<file path="config.mk">
export PLATFORM = asap7
export DESIGN_NAME = mem_port_arbiter
export DESIGN_NICKNAME = d
export VERILOG_FILES = /design/src/rtl/mem_port_arbiter.sv
export SDC_FILE = /design/constraint.sdc
export NUM_CORES = 1
export LEC_CHECK = 0
export BUFFER_PORTS_ARGS = -buffer_cell BUFx2_ASAP7_75t_R
export CAP_MARGIN = 20
export CELL_PAD_IN_SITES_DETAIL_PLACEMENT = 0
export CELL_PAD_IN_SITES_GLOBAL_PLACEMENT = 1
export CORE_ASPECT_RATIO = 0.6
export CORE_MARGIN = 2
export CORE_UTILIZATION = 22
export CORNER = TC
export CTS_BUF_LIST = BUFx4_ASAP7_75t_R BUFx8_ASAP7_75t_R BUFx16f_ASAP7_75t_R
export DETAILED_ROUTE_END_ITERATION = 10
export PLACE_DENSITY = 0.79
export SYNTH_ARGS = -nofsm -noshare
export SYNTH_HDL_FRONTEND = slang
export SYNTH_SLANG_ARGS = --single-unit
</file>
<file path="constraint.sdc">
# times in ps, capacitances in fF
create_clock -name clk -period 360 [get_ports clk]
set_clock_uncertainty 20 [all_clocks]
set_input_delay 72 -clock clk [delete_from_list [all_inputs] [get_ports clk]]
set_output_delay 72 -clock clk [all_outputs]
set_load 1 [all_outputs]
</file>
<file path="src/rtl/mem_port_arbiter.sv">
// mem_port_arbiter: NCH-channel valid/ready arbiter onto one shared memory port with in-order response routing.
// Build option MEM_ARB_FIXED_PRIO_EN selects fixed priority (lowest index wins); default is round-robin.
module mem_port_arbiter #(
   parameter int NCH    = 2,
   parameter int AW     = 32,
   parameter int DW     = 32,
   parameter int MAXOUT = 2
) (
   input  logic                          clk,
   input  logic                          rst_n,
   input  logic [NCH-1:0]                ch_req_valid,
   output logic [NCH-1:0]                ch_req_ready,
   input  logic [NCH*AW-1:0]             ch_req_addr,
   input  logic [NCH*DW-1:0]             ch_req_data,
   input  logic [NCH-1:0]                ch_req_fcn,
   input  logic [NCH*3-1:0]              ch_req_typ,
   output logic [NCH-1:0]                ch_resp_valid,
   output logic [DW-1:0]                 ch_resp_data,
   output logic                          mem_req_valid,
   input  logic                          mem_req_ready,
   output logic [AW-1:0]                 mem_req_addr,
   output logic [DW-1:0]                 mem_req_data,
   output logic                          mem_req_fcn,
   output logic [2:0]                    mem_req_typ,
   input  logic                          mem_resp_valid,
   input  logic [DW-1:0]                 mem_resp_data,
   output logic [$clog2(MAXOUT+1)-1:0]   outstanding,
   output logic                          err_unexp_resp
);

   localparam int IW = (NCH > 1) ? $clog2(NCH) : 1;
   localparam int PW = (MAXOUT > 1) ? $clog2(MAXOUT) : 1;
   localparam int CW = $clog2(MAXOUT + 1);

   logic [IW-1:0] winner, grant, lock_id, head;
   logic          lock;
   logic [IW-1:0] id_mem [MAXOUT];
   logic [PW-1:0] wr_ptr, rd_ptr;
   logic [CW-1:0] count;
   logic          fifo_full, fifo_empty, accept, pop, err_q;

   function automatic logic [PW-1:0] ptr_inc(input logic [PW-1:0] p);
      return (p == PW'(MAXOUT - 1)) ? '0 : p + PW'(1);
   endfunction

`ifdef MEM_ARB_FIXED_PRIO_EN
   always_comb begin
      winner = '0;
      for (int j = NCH - 1; j >= 0; j--)
         if (ch_req_valid[j]) winner = IW'(j);
   end
`else
   logic [IW-1:0] rr_ptr;

   // Scanning offsets high-to-low lets the smallest offset from rr_ptr overwrite the others.
   always_comb begin
      int idx;
      idx    = 0;
      winner = rr_ptr;
      for (int j = NCH - 1; j >= 0; j--) begin
         idx = int'(rr_ptr) + j;
         if (idx >= NCH) idx = idx - NCH;
         if (ch_req_valid[idx]) winner = IW'(idx);
      end
   end

   always_ff @(posedge clk) begin
      if (!rst_n)
         rr_ptr <= '0;
      else if (accept)
         rr_ptr <= (grant == IW'(NCH - 1)) ? '0 : grant + IW'(1);
   end
`endif

   assign grant         = lock ? lock_id : winner;
   assign fifo_full     = (count == CW'(MAXOUT));
   assign fifo_empty    = (count == '0);
   assign mem_req_valid = rst_n && (|ch_req_valid) && !fifo_full;
   assign accept        = mem_req_valid && mem_req_ready;
   assign head          = id_mem[rd_ptr];
   assign pop           = rst_n && mem_resp_valid && !fifo_empty;
   assign ch_resp_data  = mem_resp_data;
   assign outstanding   = count;
   assign err_unexp_resp = err_q;

   // NOTE: every output of a combinational block gets a default first; a missed path infers a latch.
   always_comb begin
      mem_req_addr  = '0;
      mem_req_data  = '0;
      mem_req_fcn   = 1'b0;
      mem_req_typ   = '0;
      ch_req_ready  = '0;
      ch_resp_valid = '0;
      for (int i = 0; i < NCH; i++) begin
         if (grant == IW'(i)) begin
            mem_req_addr    = ch_req_addr[i*AW +: AW];
            mem_req_data    = ch_req_data[i*DW +: DW];
            mem_req_fcn     = ch_req_fcn[i];
            mem_req_typ     = ch_req_typ[i*3 +: 3];
            ch_req_ready[i] = accept;
         end
         ch_resp_valid[i] = pop && (head == IW'(i));
      end
   end

   // NOTE: sequential state uses non-blocking assignments so every register samples pre-edge values.
   always_ff @(posedge clk) begin
      if (!rst_n) begin
         lock    <= 1'b0;
         lock_id <= '0;
         wr_ptr  <= '0;
         rd_ptr  <= '0;
         count   <= '0;
         err_q   <= 1'b0;
      end else begin
         if (mem_req_valid && !mem_req_ready) begin
            lock    <= 1'b1;
            lock_id <= grant;
         end else if (accept) begin
            lock <= 1'b0;
         end
         if (accept) wr_ptr <= ptr_inc(wr_ptr);
         if (pop)    rd_ptr <= ptr_inc(rd_ptr);
         case ({accept, pop})
            2'b10:   count <= count + CW'(1);
            2'b01:   count <= count - CW'(1);
            default: count <= count;
         endcase
         if (mem_resp_valid && fifo_empty) err_q <= 1'b1;
      end
   end

   // NOTE: ID storage is not reset; occupancy is tracked by count and pointers, which are.
   always_ff @(posedge clk) begin
      if (accept) id_mem[wr_ptr] <= grant;
   end

endmodule

</file>
<file path="asap7_excerpts/config.mk">
# Some lines of asap7/config.mk
# The design's config.mk overrides what is set with ?=.
export DONT_USE_CELLS          = *x1p*_ASAP7* *xp*_ASAP7*
export DONT_USE_CELLS          += SDF* ICG*
export MIN_ROUTING_LAYER       ?= M2
export MIN_CLK_ROUTING_LAYER   ?= M4
export MAX_ROUTING_LAYER       ?= M7
</file>
<file path="asap7_excerpts/tech.lef">
# Some lines of asap7/lef/asap7_tech_1x_201209.lef
LAYER M1
  TYPE ROUTING ;
  DIRECTION VERTICAL ;
  PITCH 0.036 ;
  WIDTH 0.018 ;
END M1
LAYER M2
  TYPE ROUTING ;
  DIRECTION HORIZONTAL ;
  WIDTH 0.018 ;
  PITCH 0.045 0.036 ;
END M2
LAYER M3
  TYPE ROUTING ;
  DIRECTION VERTICAL ;
  PITCH 0.036 ;
  WIDTH 0.018 ;
END M3
LAYER M4
  TYPE ROUTING ;
  DIRECTION HORIZONTAL ;
  PITCH 0.048 ;
  WIDTH 0.024 ;
END M4
LAYER M5
  TYPE ROUTING ;
  DIRECTION VERTICAL ;
  PITCH 0.048 ;
  WIDTH 0.024 ;
END M5
LAYER M6
  TYPE ROUTING ;
  DIRECTION HORIZONTAL ;
  PITCH 0.064 ;
  WIDTH 0.032 ;
END M6
LAYER M7
  TYPE ROUTING ;
  DIRECTION VERTICAL ;
  PITCH 0.064 ;
  WIDTH 0.032 ;
  TYPE ROUTING ;
  DIRECTION VERTICAL ;
END M7
# Some lines of asap7/lef/asap7sc7p5t_28_R_1x_220121a.lef
SITE asap7sc7p5t
  CLASS CORE ;
  SIZE 0.054 BY 0.270 ;
END asap7sc7p5t
</file>
<file path="asap7_excerpts/setRC.tcl">
# Some lines of asap7/setRC.tcl
# kohm/um and fF/um, for estimates until the routed wires are extracted.
set_layer_rc -layer M2 -resistance 4.62311E-02 -capacitance 1.84542E-01
set_layer_rc -layer M3 -resistance 3.63251E-02 -capacitance 1.53955E-01
set_layer_rc -layer M4 -resistance 2.03083E-02 -capacitance 1.89434E-01
set_layer_rc -layer M5 -resistance 1.93005E-02 -capacitance 1.71593E-01
set_layer_rc -layer M6 -resistance 1.18619E-02 -capacitance 1.76146E-01
set_layer_rc -layer M7 -resistance 1.25311E-02 -capacitance 1.47030E-01
set_wire_rc -signal -resistance 3.23151E-02 -capacitance 1.73323E-01
set_wire_rc -clock -resistance 5.13971E-02 -capacitance 1.44549E-01
</file>
<file path="asap7_excerpts/cells.lib">
/* Excerpt of the cell library that the flow read, with its values unchanged. Cells: for some kinds
   of gate, the type with the most total area after synthesis (run 1). It also covers part of the
   worst setup path after synthesis (run 1). Delay tables are given for some arcs of that path, cut
   to the rows and columns near its slews and loads. Where several tables fit an arc's edges, the
   slowest sets its delay; tables that set no delay on this path are left out. Further tables are
   examples, with their first few index points only. Units and nominal conditions, the same in each
   file, are given once. Everything else is left out. */
/* asap7/lib/NLDM/asap7sc7p5t_AO_RVT_TT_nldm_211120.lib.gz */
library (asap7sc7p5t_AO_RVT_TT_nldm_211120) {
  delay_model : table_lookup;
  capacitive_load_unit (1,ff);
  leakage_power_unit : "1pW";
  time_unit : "1ps";
  voltage_unit : "1V";
  input_threshold_pct_fall : 50;
  input_threshold_pct_rise : 50;
  nom_temperature : 25;
  nom_voltage : 0.7;
  output_threshold_pct_fall : 50;
  output_threshold_pct_rise : 50;
  slew_lower_threshold_pct_fall : 10;
  slew_lower_threshold_pct_rise : 10;
  slew_upper_threshold_pct_fall : 90;
  slew_upper_threshold_pct_rise : 90;
  operating_conditions (PVT_0P7V_25C) {
    process : 1;
    temperature : 25;
    voltage : 0.7;
  }
  lu_table_template (delay_template_7x7_x1) {
    variable_1 : input_net_transition;
    variable_2 : total_output_net_capacitance;
  }
  cell (AO21x2_ASAP7_75t_R) {
    area : 0.10206;
    leakage_power () {
      value : 173.034;
    }
    pin (Y) {
      direction : output;
      function : "(A1 * A2) + (B)";
      max_capacitance : 92.16;
      timing () {
        related_pin : "A2";
        timing_sense : positive_unate;
        timing_type : combinational;
        cell_rise (delay_template_7x7_x1) {
          index_1 ("5, 10, 20");
          index_2 ("1.44, 2.88");
          values ( \
            "20.2713, 23.9387", \
            "21.8529, 25.5125", \
            "24.8748, 28.5894" \
          );
        }
      }
    }
    pin (A1) {
      direction : input;
      capacitance : 0.556339;
    }
    pin (A2) {
      direction : input;
      capacitance : 0.5718;
    }
    pin (B) {
      direction : input;
      capacitance : 0.572446;
    }
  }
}
/* asap7/lib/NLDM/asap7sc7p5t_INVBUF_RVT_TT_nldm_220122.lib.gz */
library (asap7sc7p5t_INVBUF_RVT_TT_nldm_211120) {
  lu_table_template (delay_template_7x7_x1) {
    variable_1 : input_net_transition;
    variable_2 : total_output_net_capacitance;
  }
  cell (BUFx2_ASAP7_75t_R) {
    area : 0.0729;
    leakage_power () {
      value : 136.426;
    }
    pin (Y) {
      direction : output;
      function : "A";
      max_capacitance : 92.16;
    }
    pin (A) {
      direction : input;
      capacitance : 0.534279;
    }
  }
  cell (BUFx6f_ASAP7_75t_R) {
    area : 0.1458;
    pin (Y) {
      direction : output;
      function : "A";
      max_capacitance : 184.32;
      timing () {
        related_pin : "A";
        timing_sense : positive_unate;
        timing_type : combinational;
        cell_rise (delay_template_7x7_x1) {
          index_1 ("40, 80, 160");
          index_2 ("2.88, 5.76, 11.52");
          values ( \
            "24.7103, 27.1907, 31.4782", \
            "31.5073, 34.1041, 38.4662", \
            "40.4254, 43.3018, 47.886" \
          );
        }
      }
    }
    pin (A) {
      direction : input;
      capacitance : 1.20287;
    }
  }
  cell (INVx2_ASAP7_75t_R) {
    area : 0.05832;
    pin (Y) {
      direction : output;
      function : "!A";
      max_capacitance : 92.16;
      timing () {
        related_pin : "A";
        timing_sense : negative_unate;
        timing_type : combinational;
        cell_fall (delay_template_7x7_x1) {
          index_1 ("5, 10");
          index_2 ("1.44, 2.88, 5.76");
          values ( \
            "5.72438, 8.12161, 12.8499", \
            "7.30973, 9.83937, 14.5092" \
          );
        }
      }
    }
    pin (A) {
      direction : input;
      capacitance : 1.19281;
    }
  }
}
/* asap7/lib/NLDM/asap7sc7p5t_OA_RVT_TT_nldm_211120.lib.gz */
library (asap7sc7p5t_OA_RVT_TT_nldm_211120) {
  lu_table_template (delay_template_7x7_x1) {
    variable_1 : input_net_transition;
    variable_2 : total_output_net_capacitance;
  }
  power_lut_template (power_template_7x7_x1) {
    variable_1 : input_transition_time;
    variable_2 : total_output_net_capacitance;
  }
  cell (OA211x2_ASAP7_75t_R) {
    area : 0.11664;
    leakage_power () {
      value : 158.446;
    }
    pin (Y) {
      direction : output;
      function : "(A1 * B * C) + (A2 * B * C)";
      max_capacitance : 92.16;
      internal_power () {
        related_pin : "C";
        when : "(!A1 * A2 * B)";
        rise_power (power_template_7x7_x1) {
          index_1 ("5, 10");
          index_2 ("1.44, 2.88, 5.76");
          values ( \
            "0.182451, 0.188444, 0.196101", \
            "0.18054, 0.186668, 0.194851" \
          );
        }
      }
    }
    pin (A1) {
      direction : input;
      capacitance : 0.488092;
    }
    pin (A2) {
      direction : input;
      capacitance : 0.516908;
    }
    pin (B) {
      direction : input;
      capacitance : 0.393812;
    }
    pin (C) {
      direction : input;
      capacitance : 0.404454;
    }
  }
  cell (OAI21x1_ASAP7_75t_R) {
    area : 0.11664;
    pin (Y) {
      direction : output;
      function : "(!A1 * !A2) + (!B)";
      max_capacitance : 46.08;
      timing () {
        related_pin : "A2";
        timing_sense : negative_unate;
        timing_type : combinational;
        cell_rise (delay_template_7x7_x1) {
          index_1 ("10, 20, 40, 80");
          index_2 ("5.76, 11.52, 23.04");
          values ( \
            "31.3675, 53.6559, 98.1501", \
            "34.0502, 56.3046, 100.952", \
            "39.3948, 61.8334, 106.403", \
            "49.1045, 72.5953, 117.166" \
          );
        }
      }
    }
    pin (A1) {
      direction : input;
      capacitance : 1.1124;
    }
    pin (A2) {
      direction : input;
      capacitance : 0.952497;
    }
    pin (B) {
      direction : input;
      capacitance : 1.25069;
    }
  }
}
/* asap7/lib/NLDM/asap7sc7p5t_SEQ_RVT_TT_nldm_220123.lib */
library (asap7sc7p5t_SEQ_RVT_TT_nldm_220123) {
  cell (DFFHQNx1_ASAP7_75t_R) {
    area : 0.2916;
    leakage_power () {
      value : 229.737;
    }
    pin (QN) {
      direction : output;
      function : "IQN";
      max_capacitance : 46.08;
    }
    pin (CLK) {
      direction : input;
      capacitance : 0.474736;
    }
    pin (D) {
      direction : input;
      capacitance : 0.558822;
    }
    ff (IQN,IQNN) {
      clocked_on : "CLK";
      next_state : "!D";
    }
  }
}
/* asap7/lib/NLDM/asap7sc7p5t_SIMPLE_RVT_TT_nldm_211120.lib.gz */
library (asap7sc7p5t_SIMPLE_RVT_TT_nldm_211120) {
  lu_table_template (delay_template_7x7_x1) {
    variable_1 : input_net_transition;
    variable_2 : total_output_net_capacitance;
  }
  cell (MAJx2_ASAP7_75t_R) {
    area : 0.13122;
    pin (Y) {
      direction : output;
      function : "(A * B) + (A * C) + (B * C)";
      max_capacitance : 92.16;
      timing () {
        related_pin : "C";
        timing_sense : positive_unate;
        timing_type : combinational;
        when : "(!A * B)";
        cell_fall (delay_template_7x7_x1) {
          index_1 ("5, 10");
          index_2 ("2.88, 5.76, 11.52");
          values ( \
            "30.654, 36.5086, 46.7065", \
            "32.2831, 38.1369, 48.3379" \
          );
        }
      }
    }
    pin (A) {
      direction : input;
      capacitance : 0.597618;
    }
    pin (B) {
      direction : input;
      capacitance : 1.12771;
    }
    pin (C) {
      direction : input;
      capacitance : 0.95901;
    }
  }
  cell (NAND2x1_ASAP7_75t_R) {
    area : 0.08748;
    leakage_power () {
      value : 91.2355;
    }
    pin (Y) {
      direction : output;
      function : "(!A) + (!B)";
      max_capacitance : 46.08;
    }
    pin (A) {
      direction : input;
      capacitance : 0.990183;
    }
    pin (B) {
      direction : input;
      capacitance : 0.990331;
    }
  }
}
</file>
# Cells and area after synthesis (run 1), for the excerpt's cell types
[synth_cells_by_type]
columns = ["cell", "n", "total_area_um2"]
rows = [
  ["OA211x2", 71, 8.281],
  ["AO21x2", 68, 6.940],
  ["BUFx2", 52, 3.791],
  ["DFFHQNx1", 11, 3.208],
  ["BUFx6f", 9, 1.312],
  ["NAND2x1", 9, 0.787],
  ["OAI21x1", 3, 0.350],
  ["MAJx2", 1, 0.131],
  ["INVx2", 2, 0.117],
  ["types not in the excerpt (16)", 43, 3.878],
  ["total", 269, 28.796],
]

# Worst setup path after synthesis (run 1), arc by arc
# OpenSTA, ideal clock, no wires.
[synth_path_start]
path_kind = "input to output"
port_arrival_ps = 72.0
[synth_arcs]
columns = ["cell", "arc", "edges", "in_slew_ps", "fanout", "load_cap_fF", "cell_delay_ps"]
rows = [
  ["INVx2", "A->Y", "rise->fall", 0.0, 3, 1.92, 4.9],
  ["MAJx2", "C->Y", "fall->fall", 6.8, 7, 4.83, 35.2],
  ["OAI21x1", "A2->Y", "fall->rise", 23.5, 8, 8.89, 47.1],
  ["BUFx6f", "A->Y", "rise->rise", 83.1, 10, 6.71, 35.2],
  ["AO21x2", "A2->Y", "rise->rise", 16.4, 1, 1.00, 22.7],
]
[synth_capture]
t_arrival_ps = 217.0
t_required_ps = 268.0
slack_ps = 51.0

==> results of run 1 <==
==> where the power goes <==
| group | internal, W | switching (W) |
|---|---|---|
| Combinational | 0.000146 | 0.0000820 |
| Sequential | 0.0000426 | 0.00000311 |
| Clock | 0.0000198 | 0.0000114 |
| Total | 0.000208 | 0.0000966 |
==> worst register-to-register path, stage by stage (launching register included) <==
cell and delay (ps):
DFFHQNx1 58, INVx1 16, MAJx3 45, OAI21x1 29, BUFx3 31, BUFx6f 23, OA211x2 26
==> layout by cell type (no fill, tap or decap), drive strengths merged <==
| cell | instances |
|---|---|
| BUF | 250 |
| AO21 | 75 |
| OA211 | 71 |
| INV | 13 |
| DFFHQN | 11 |
| NAND2 | 10 |
| OA21 | 4 |
| AND3 | 4 |
| AND2 | 4 |
| OAI21 | 3 |
| NOR2 | 3 |
| AO221 | 2 |
| OR4 | 2 |
| MAJ | 1 |
| XNOR2 | 1 |
| AOI211 | 1 |
| OR2 | 1 |
| AOI21 | 1 |
==> stage by stage <==
| step | cells | total power (W) | TNS (ps) | utilization | area (µm²) |
|---|---|---|---|---|---|
| 3_3_place_gp | 500 | 0.000235 | 0 | 0.338 | 42.8 |
| 2_1_floorplan | 269 | 0.000172 | 0 | - | 28.8 |
| 6_report | 521 | 0.000305 | -1207 | 0.374 | 47.4 |
| 5_1_grt | 521 | 0.000317 | -1845 | 0.374 | 47.4 |
| 3_5_place_dp | 500 | 0.000235 | 0 | 0.338 | 42.8 |
| 4_1_cts | 516 | 0.000297 | -642 | 0.365 | 46.3 |
==> flip-flops by register name, indices dropped and copies added (netlist names), named ones only <==
| register | flops |
|---|---|
| rr_ptr | 1 |
| lock_id | 1 |
| err_unexp_resp | 1 |
| id_mem | 2 |
| outstanding | 2 |
| rd_ptr | 1 |
| lock | 1 |
| wr_ptr | 1 |
==> repair_timing <==
item / CTS / global route
setup endpoints to repair: 69 / 70
setup buffers: 3 / 2
gates resized for setup: 90 / 16
pin swaps: 46 / 36
gates cloned: 9 / 3
==> routing by layer <==
metal,up-vias,share of wire,GRT usage
M1,1349,-,-
M2,1835,0.37,0.138
M3,319,0.35,0.0982
M4,152,0.19,0.0509
M5,30,0.086,0.0255
M6,0,0.0085,0.00738
M7,-,0,0
==> worst min-delay path by stage <==
stage                   start        endpoint  cells after the start
5_1_grt        mem_resp_valid  outstanding[1]                      3
2_1_floorplan       id_mem[0]       id_mem[0]                      2
6_report       mem_resp_valid  outstanding[1]                      3
3_3_place_gp        id_mem[0]       id_mem[0]                      2
4_1_cts        mem_resp_valid  outstanding[1]                      3
3_5_place_dp        id_mem[0]       id_mem[0]                      2
==> logic make-up after synthesis <==
| logic type | after synthesis | share of synthesized area |
|---|---|---|
| AOI/OAI and AO/OA | 157 | 0.597 |
| xor gates and xnor gates | 1 | 0.00557 |
| adders and majority gates | 1 | 0.00456 |
| buffers and inverters | 75 | 0.203 |
| DFF | 11 | 0.111 |
| and+or+nand+nor | 24 | 0.0780 |
==> layout make-up <==
class | instances | area (µm²)
fill | 591 | 79.5
timing repair buffer | 246 | 21.5
multi-input combinational | 183 | 19.8
sequential | 11 | 3.21
tap | 64 | 1.87
inverter | 13 | 0.627
clock buffer | 4 | 0.408
==> metrics.log, run 1 <==
INFO  metric ctsRootBufferMaster = BUFx4
INFO  metric tritoncts.num_buffers = 3
INFO  metric detail_route.first_pass.iterations = 4
INFO  metric run_status = finished, violations left
INFO  metric synthDominantAreaCellType = OA211x2
INFO  metric critical-path-slowest-cell = DFFHQNx1
INFO  metric period_share = 1.06
INFO  metric r2r_setup_slack = between 100 and 150 ps
INFO  metric maximum_number_of_pins_on_one_net_before_global_route_repair = 48
INFO  metric crit_arrival = about 290 ps
INFO  metric drt_first_iter_violations = approximately 140
INFO  metric post_synth_most_frequent_cells = OA211x2 (71), AO21x2 (68), BUFx2 (52), DFFHQNx1 (11), INVx1 (10)
INFO  metric finalWeightedCongestion = around 0.56
INFO  metric sequence_of_cells_on_the_critical_path = INVx1 -> MAJx3 -> BUFx6f -> BUFx16f -> OA211x2 -> AO21x2 -> BUFx3
INFO  metric cts.htree.levels = 1
INFO  metric clkTransAtPathRegs = about 15 ps
INFO  metric crit_type = register to output pin
INFO  metric clock_tree_sinks = 11
INFO  metric routed_wirelength = between 1000 and 1500 µm
INFO  metric fp-row-count = 32
INFO  metric worst_r2r_startpoint = rr_ptr
INFO  metric static_leakage_power = roughly 47 nW
INFO  metric timing.critical_path.slowest_cell_delay = between 50 and 60 ps
INFO  metric worst_setup_path_start_kind = register
INFO  metric worst_slew_margin_rel = 0.735
INFO  metric drc_violations_left = 0
INFO  metric wl_m3 = just under 500 µm
INFO  metric hold_viol_final = 0
INFO  metric final-setup-viol-count = 70
INFO  metric path_delay_family = buffers and inverters
INFO  metric most_common_cell_in_the_synthesized_netlist = OA211x2
INFO  metric area_of_the_die = 241 µm²
INFO  metric post-synth-top-area-fraction = 0.288
INFO  metric netlist-cell-type-count = 25
INFO  metric r2r-end = rr_ptr
INFO  metric post-dp-hpwl = between 1000 and 1500 µm
INFO  metric final_period_minus_worst_setup_slack = roughly 380 ps
INFO  metric grt_first_pass_wirelength = a little under 2000 µm
INFO  metric m4_length = around 270 µm
INFO  metric initial_core_utilization = 0.227
INFO  metric ys_seq_elements = 11
INFO  metric power_density = 6420 nW/µm²
INFO  metric yosysWarnings = 1
INFO  metric post_synth_instance_area = 28.8 µm²
INFO  metric critPathMaxFanout = 15
INFO  metric track_usage = 0.0637
INFO  metric postSynthAreaPerCell = ~0.11 µm²
INFO  metric antenna_violating_nets_post_route = 0
INFO  metric vias_per_cell = between 7 and 8
INFO  metric route.detailed.wl_per_inst = about 2.7 µm
INFO  metric tritoncts = done
INFO  metric numPortBuffers = 217
INFO  metric cap_violations = 0
INFO  metric ys_top_cells_by_area = OA211x2 (29%), AO21x2 (24%), BUFx2 (13%)
INFO  metric ys_seq_area_frac = 0.111
INFO  metric grt.overflow.total = 0
INFO  metric timing.critical_path.to_type = output pin
INFO  metric r2r.worst_path.cells = 6
INFO  metric instance_count_on_the_critical_path = 7
INFO  metric critPathLaunch = rr_ptr
INFO  metric routedLengthm2 = around 520 µm
INFO  metric asyncSetResetFlopFracSynth = 0
INFO  metric cts-hold-fix-buffers = 0
INFO  metric irDropWorstVdd = between 1000 and 1500 µV
INFO  metric insertedDiodeCount = 0
INFO  metric area_growth_syn_to_layout = 64.7%
INFO  metric worst_pin_slew = 84.9 ps
INFO  metric hold_worst_slack = roughly 38 ps
INFO  metric timing.critical_path.to = mem_req_addr[23]
INFO  metric num-nets-final = ~630
INFO  metric final_layout_size_suffix_gt1_frac = 0.888
INFO  metric vias = ~3700
INFO  metric critPathRequiredTime = approximately 270 ps
INFO  metric detailedPlace.worstSlack = around 2.3 ps
INFO  metric fmax = ~2.6 GHz
INFO  metric die_height = approximately 13 µm
INFO  metric post_synthesis_net_count = roughly 440
INFO  metric clockBufferDepth = 2
INFO  metric cp_bufs_invs = 4
INFO  metric worst_hold_path_type = input port to register
INFO  metric clock_latency_of_the_later_clocked_register_in_the_worst_skew_pair = ~47 ps
INFO  metric grt_pass1_vias = around 3300
INFO  metric layout_setup_ws = -22.3 ps
INFO  metric design.core.area = between 100 and 150 µm²
INFO  metric synth_ff_type = DFFHQNx1
INFO  metric ios = 282
INFO  metric maxSlewViolCount = 0
INFO  metric number_of_cells_produced_by_synthesis = between 200 and 300
INFO  metric die_w = about 19 µm
INFO  metric violated_checks = negative setup slack
INFO  metric rsz_0062_raised_after_global_routing = true
Note: power is estimated with default switching activity, not from simulation.
==> inputs of run 2 (changes only) <==
ABC_AREA = 1   (was default)
CORE_UTILIZATION = 19   (was 22)
clock period = 430 ps   (was 360 ps; I/O delays follow)
==> run 2 against run 1 <==
The run now ends clean. Register-to-register slack gained 83 ps. Global-route usage is 0.74 points lower. Power fell by 37%. Via count shrank 21%. First-iteration DRC count down 81%. Count of clock-buffer cells in the layout unchanged. Largest cell class is now multi-input gates.
==> metrics.log, run 2 <==
INFO  metric synth_ff_type = DFFHQNx1
INFO  metric post-dp-hpwl = 1040 µm (-4.5%)
INFO  metric fmax = roughly 2.5 GHz
INFO  metric tritoncts = done
INFO  metric run_status = finished, final reports clean
INFO  metric area_growth_syn_to_layout = 62.2%
INFO  metric final_period_minus_worst_setup_slack = a little over 400 ps
INFO  metric clockBufferDepth = 2 (unchanged)
INFO  metric post-route-util = 0.322 (-0.0518)
INFO  metric most_common_cell_in_the_synthesized_netlist = AND2x2
INFO  metric ys_top_cells_by_area = AND2x2 (26%), AO21x1 (26%), DFFHQNx1 (13%)
INFO  metric power.sequential.fraction = 0.197 (+0.047)
INFO  metric postCtsSetupBuffers = 0 (-3)
INFO  metric cts.htree.levels = 1 (unchanged)
INFO  metric layout_setup_ws = 24.1 ps (+46.5 ps)
INFO  metric initial_core_utilization = 0.198 (-0.0285)
INFO  metric worst_hold_path_type = register to register
INFO  metric final_layout_size_suffix_gt1_frac = 0.716 (-0.173)
INFO  metric grt_pass1_vias = 2995 (-9.4%)
INFO  metric grt_first_pass_wirelength = 1690 µm (-14%)
INFO  metric ys_seq_elements = 11 (unchanged)
INFO  metric maxSlewViolCount = 0 (unchanged)
INFO  metric crit_arrival = 300 ps (+10 ps)
INFO  metric power_frac_comb = 0.664 (-0.083)
INFO  metric clockPowerShare = 0.139 (+0.036)
INFO  metric insertedDiodeCount = 0 (unchanged)
INFO  metric numPortBuffers = 217 (unchanged)
INFO  metric tritoncts.num_buffers = 3 (unchanged)
INFO  metric final-setup-viol-count = 0 (-100%)
INFO  metric worst_slew_margin_rel = 0.703 (-0.0313)
INFO  metric area_of_the_die = 235 µm² (-2.8%)
INFO  metric detailedPlace.worstSlack = 26.5 ps (+24.2 ps)
INFO  metric vias_per_cell = 5.95 (-16%)
INFO  metric yosysWarnings = 1 (unchanged)
INFO  metric num-nets-final = 604 (-4.4%)
INFO  metric fp-row-count = 31 (-3.1%)
INFO  metric setup_tns = 0 ps (+1207 ps)
INFO  metric critPathMaxFanout = 40 (+25)
INFO  metric clkTransAtPathRegs = 15 ps (about the same)
INFO  metric detail_route.first_pass.iterations = 4 (unchanged)
INFO  metric mostFrequentLayoutCell = BUFx2
INFO  metric internal-power = 0.000128 W (-38%)
INFO  metric post_synthesis_net_count = 425 (-4.1%)
INFO  metric ctsRootBufferMaster = BUFx4
INFO  metric cts-hold-fix-buffers = 0 (unchanged)
INFO  metric drc_violations_left = 0 (unchanged)
INFO  metric synthDominantAreaCellType = AND2x2
INFO  metric die_height = 12.7 µm (-1.3%)
INFO  metric switchingPower = 0.0000626 W (-35%)
INFO  metric route.detailed.wl_per_inst = 2.35 µm (-14%)
INFO  metric clock_latency_of_the_later_clocked_register_in_the_worst_skew_pair = 47 ps (about the same)
INFO  metric ys_seq_area_frac = 0.134 (+0.0226)
INFO  metric rsz_0062_raised_after_global_routing = false
INFO  metric antenna_violating_nets_post_route = 0 (unchanged)
INFO  metric worst_pin_slew = 94.9 ps (+10.0 ps)
INFO  metric asyncSetResetFlopFracSynth = 0 (unchanged)
INFO  metric maximum_number_of_pins_on_one_net_before_global_route_repair = 41 (-15%)
INFO  metric power_density = 4910 nW/µm² (-24%)
INFO  metric mostFrequentLayoutCells = BUFx2 (217), AND2x2 (71), AO21x1 (70)
INFO  metric layout.filler_cells = 613 (+3.7%)
INFO  metric number_of_cells_produced_by_synthesis = 251 (-6.7%)
INFO  metric period_share = 0.944
INFO  metric worst_setup_path_start_kind = register
INFO  metric ios = 282 (unchanged)
INFO  metric cap_violations = 0 (unchanged)
INFO  metric postSynthAreaPerCell = 0.0954 µm² (-11%)
INFO  metric net_switching_share_of_the_total_power = 0.328 (+0.0113)
INFO  metric critPathRequiredTime = 324 ps (+56 ps)
INFO  metric clock_tree_sinks = 11 (unchanged)
INFO  metric post-synth-top-area-fraction = 0.259 (-0.0282)
INFO  metric grt.overflow.total = 0 (unchanged)
INFO  metric design.core.area = 121 µm² (-4.9%)
INFO  metric post_synth_instance_area = 23.9 µm² (-17%)
INFO  metric die_w = 18.5 µm (-1.5%)
INFO  metric track_usage = 0.0563 (-0.00744)
INFO  metric static_leakage_power = 33.3 nW (-30%)
INFO  metric post_synth_most_frequent_cells = AND2x2 (71), AO21x1 (70), BUFx2 (43), INVx1 (12), DFFHQNx1 (11)
INFO  metric irDropWorstVdd = 939 µV (-35%)
INFO  metric cts-resized-gates = 0 (-100%)
INFO  metric netlist-cell-type-count = 20 (-20%)
INFO  metric vias = 2921 (-21%)
INFO  metric timing.critical_path.to_type = output pin
INFO  metric finalWeightedCongestion = 0.552 (-1.4%)
INFO  metric crit_type = register to output pin
INFO  metric routed_wirelength = 1160 µm (-19%)
INFO  metric hold_viol_final = 0 (unchanged)
INFO  metric drt_first_iter_violations = 26 (-81%)
run 2: cell count changes in the layout (fill, tap and decap cells not counted), sizes merged, moves of 4 or more:
cell   previous run  this run
AND2              4        71
AO21             75        70
BUF             250       225
NAND2            10         6
NOR2              3         8
OA211            71         1
run 2: layout make-up:
type                    instances  area (µm²)  area share
inverters                      14       0.671      0.0173
flip-flops and latches         11        3.21      0.0826
well taps                      62        1.81      0.0465
repair buffers                221        16.3       0.419
multi-input cells             179        16.5       0.424
clock buffers                   4       0.408      0.0105
run 2: power groups by stage:
| stage | clock network (W) | registers, W | logic (W) |
|---|---|---|---|
| final | 0.0000265 | 0.0000375 | 0.000126 |
| after detailed placement | 0 | 0.0000385 | 0.000129 |
| after CTS | 0.0000271 | 0.0000376 | 0.000129 |
| after floorplan | 0 | 0.0000383 | 0.0000791 |
| after global placement | 0 | 0.0000385 | 0.000128 |
| after global routing | 0.0000285 | 0.0000377 | 0.000134 |
run 2: logic make-up (layout without fill, tap and decap cells):
family,after synthesis,in the layout,share of synthesized area
DFF,11,11,0.134
and+or+nand+nor,92,92,0.348
xor gates and xnor gates,1,1,0.00670
AOI/OAI and AO/OA,86,86,0.333
buffers and inverters,61,239,0.178
run 2: worst max-delay path, stage by stage (launching register included):
cell and delay, ps:
DFFHQNx1 57, INVx1 11, AO21x1 24, AOI21x1 22, BUFx3 54, AND2x2 35
AO21x1 19, BUFx2 21
run 2: path summary, 6_finish.rpt:
| path | cells after the start | endpoint | slack (ps) | from |
|---|---|---|---|---|
| setup / recovery | 7 | mem_req_data[0] | 24 | rr_ptr |
| hold / removal | 1 | rr_ptr | 40 | rr_ptr |
| setup reg to reg | 6 | rr_ptr | 185 | rr_ptr |
| hold reg to reg | 1 | rr_ptr | 40 | rr_ptr |
run 2: through the flow:
step	hold slack [ps]	cells	total power (W)	instance area [µm²]
3_3_place_gp	39.8	487	0.000167	38.4
4_1_cts	39.9	491	0.000194	38.8
2_1_floorplan	36.9	251	0.000117	23.9
5_1_grt	42.8	491	0.000200	38.8
6_report	39.6	491	0.000191	38.8
3_5_place_dp	39.4	487	0.000167	38.4
run 2: per-layer routing:
metal	track usage	routed length, µm	share of wire
M4	0.0328	143	0.12
M6	0.0116	23	0.020
M7	0	0	0
M2	0.0966	371	0.32
M5	0.0544	206	0.18
M3	0.0917	411	0.36
==> inputs of run 3 (changes only) <==
ABC_AREA = default   (was 1)
ABC_CLOCK_PERIOD_IN_PS = 440   (was default)
CORE_UTILIZATION = 22   (was 19)
clock period = 440 ps   (was 430 ps; I/O delays follow)
==> run 3 against run 2 <==
Final area grew 9.2%. Critical path depth down 1. Power rose by 12%. Register-to-register slack got worse by 13 ps. Count of clock-buffer cells in the layout did not move. Utilization up 1.2 points. Sequential cell count did not move. Critical endpoint is now mem_req_data[2]. Non-clock buffer count grew 1. Sequential share of layout area decreased by 0.69 points. Sequential power about the same. Worst hold slack improved by 8.7 ps. Global-route usage rose by 0.20 points.
==> metrics.log, run 3 (synthesized netlist as in run 1, its figures left out) <==
INFO  metric finalInstanceArea = 42.4 µm² (+9.2%)
INFO  metric clock_tree_sinks = 11 (unchanged)
INFO  metric final-setup-viol-count = 0 (unchanged)
INFO  metric fp-row-count = 32 (+3.2%)
INFO  metric critPathMaxFanout = 71 (+78%)
INFO  metric worst_pin_slew = 149 ps (+54.3 ps)
INFO  metric clockBufferDepth = 2 (unchanged)
INFO  metric tritoncts.num_buffers = 3 (unchanged)
INFO  metric hold_depth = 2 (+1)
INFO  metric die_height = 12.9 µm (+1.3%)
INFO  metric drc_violations_left = 0 (unchanged)
INFO  metric route.detailed.wl_per_inst = 2.56 µm (+8.6%)
INFO  metric ctsRootBufferMaster = BUFx4
INFO  metric vias = 3516 (+20%)
INFO  metric grt.overflow.total = 0 (unchanged)
INFO  metric mostFrequentLayoutCell = BUFx2
INFO  metric multi_input_area = 19.7 µm² (+20%)
INFO  metric grt_pass1_vias = 3182 (+6.2%)
INFO  metric antenna_violating_nets_post_route = 0 (unchanged)
INFO  metric drt_first_iter_violations = 134 (+420%)
INFO  metric area_growth_syn_to_layout = 47.2%
INFO  metric worst_hold_path_type = register to register
INFO  metric worst_r2r_startpoint = outstanding[0]
INFO  metric r2r.worst_path.cells = 3 (-3)
INFO  metric setup_tns = 0 ps (unchanged)
INFO  metric number_of_placed_instances_with_taps_included = 493 (+1.2%)
INFO  metric area_of_the_die = 241 µm² (+2.8%)
INFO  metric critPathRequiredTime = 332 ps (+8 ps)
INFO  metric crit_arrival = 313 ps (+13 ps)
INFO  metric finalWeightedCongestion = 0.557 (+0.85%)
INFO  metric fmax = ~2.4 GHz
INFO  metric final_cells = 497 (+1.2%)
INFO  metric final_layout_size_suffix_gt1_frac = 0.882 (+0.167)
INFO  metric insertedDiodeCount = 0 (unchanged)
INFO  metric crit_type = register to output pin
INFO  metric irDropWorstVdd = 1180 µV (+26%)
INFO  metric run_status = finished, final reports clean
INFO  metric num-nets-final = 608 (+0.66%)
INFO  metric tritoncts = done
INFO  metric layout.filler_cells = 583 (-4.9%)
INFO  metric cap_violations = 0 (unchanged)
INFO  metric period_share = 0.957
INFO  metric static_leakage_power = 38.6 nW (+16%)
INFO  metric post-dp-hpwl = 1050 µm (+0.82%)
INFO  metric r2r-end = wr_ptr
INFO  metric timing.critical_path.to_type = output pin
INFO  metric total_power = 0.000213 W (+12%)
INFO  metric postCtsSetupBuffers = 0 (unchanged)
INFO  metric power_density = 5030 nW/µm² (+2.4%)
INFO  metric vias_per_cell = 7.07 (+19%)
INFO  metric timing.hold.worst_endpoint = err_unexp_resp
INFO  metric hold_viol_final = 0 (unchanged)
INFO  metric maximum_number_of_pins_on_one_net_before_global_route_repair = 72 (+76%)
INFO  metric dpl-instance-area = 42.0 µm² (+9.3%)
INFO  metric maxSlewViolCount = 0 (unchanged)
INFO  metric cts-hold-fix-buffers = 0 (unchanged)
INFO  metric hold_worst_slack = 48.3 ps (+8.66 ps)
INFO  metric final_period_minus_worst_setup_slack = 421 ps
INFO  metric mostFrequentLayoutCells = BUFx2 (217), OA211x2 (71), AO21x2 (68)
INFO  metric worst_slew_margin_rel = 0.534 (-0.170)
INFO  metric cts.htree.levels = 1 (unchanged)
INFO  metric routed_wirelength = 1270 µm (+9.9%)
INFO  metric design.core.area = 127 µm² (+5.2%)
INFO  metric worst_setup_path_start_kind = register
INFO  metric cts-resized-gates = 0 (unchanged)
INFO  metric initial_core_utilization = 0.227 (+0.0285)
INFO  metric r2r_setup_slack = 172 ps (-13 ps)
INFO  metric track_usage = 0.0583 (+0.00204)
INFO  metric hold_path_startpoint = err_unexp_resp
INFO  metric die_w = 18.8 µm (+1.5%)
INFO  metric clock_latency_of_the_later_clocked_register_in_the_worst_skew_pair = 48 ps (about the same)
INFO  metric detail_route.first_pass.iterations = 4 (unchanged)
INFO  metric area.sequential = 3.21 µm² (unchanged)
INFO  metric numPortBuffers = 217 (unchanged)
INFO  metric ios = 282 (unchanged)
INFO  metric grt_first_pass_wirelength = 1830 µm (+8.4%)
INFO  metric rsz_0062_raised_after_global_routing = false
INFO  metric clkTransAtPathRegs = 15 ps (about the same)
==> run 3: final cells by class <==
cell class | instances | area share
repair buffers | 222 | 0.390
flip-flops and latches | 11 | 0.0757
inverters | 13 | 0.0148
multi-input cells | 183 | 0.466
well taps | 64 | 0.0440
clock buffers | 4 | 0.00963
==> run 3: per-layer routing <==
layer	vias up	part of all wire	wire length [µm]	global-route usage
M7	-	0	0	0
M6	0	0.0094	12	0.00738
M5	32	0.094	120	0.0257
M4	143	0.22	275	0.0529
M3	340	0.32	413	0.0867
M2	1700	0.35	450	0.122
M1	1301	-	-	-
==> run 3: where the power goes <==
part           total (W)  internal (W)  switching [W]  leakage, nW
Clock          0.0000262     0.0000162     0.00000996        0.477
Combinational   0.000149     0.0000897      0.0000596         35.7
Sequential     0.0000375     0.0000348     0.00000267         2.48
==> run 3: how the worst max path moves through the flow <==
stage                          from          endpoint  slack (ps)  depth (start not counted)
detailed placement  ch_req_valid[0]  mem_req_addr[26]          43                          7
global placement    ch_req_valid[0]  mem_req_addr[26]          45                          7
finish                         lock   mem_req_data[2]          19                          6
CTS                            lock  mem_req_addr[14]          27                          6
global route                   lock   mem_req_data[0]           9                          6
floorplan           ch_req_valid[0]   mem_req_addr[0]          99                          5
==> run 3: metrics by stage <==
stage / setup slack [ps] / util
2_1_floorplan: 99.0 / -
3_3_place_gp: 45.4 / 0.331
3_5_place_dp: 42.6 / 0.331
4_1_cts: 27.3 / 0.334
5_1_grt: 9.31 / 0.334
6_report: 18.8 / 0.334
==> run 3: worst max-delay path, stage by stage (launching register included) <==
cell and delay [ps]:
DFFHQNx1 57, INVx3 13, NAND2x2 48, OAI21x1 25, BUFx10 40, AO21x2 40, BUFx2 21
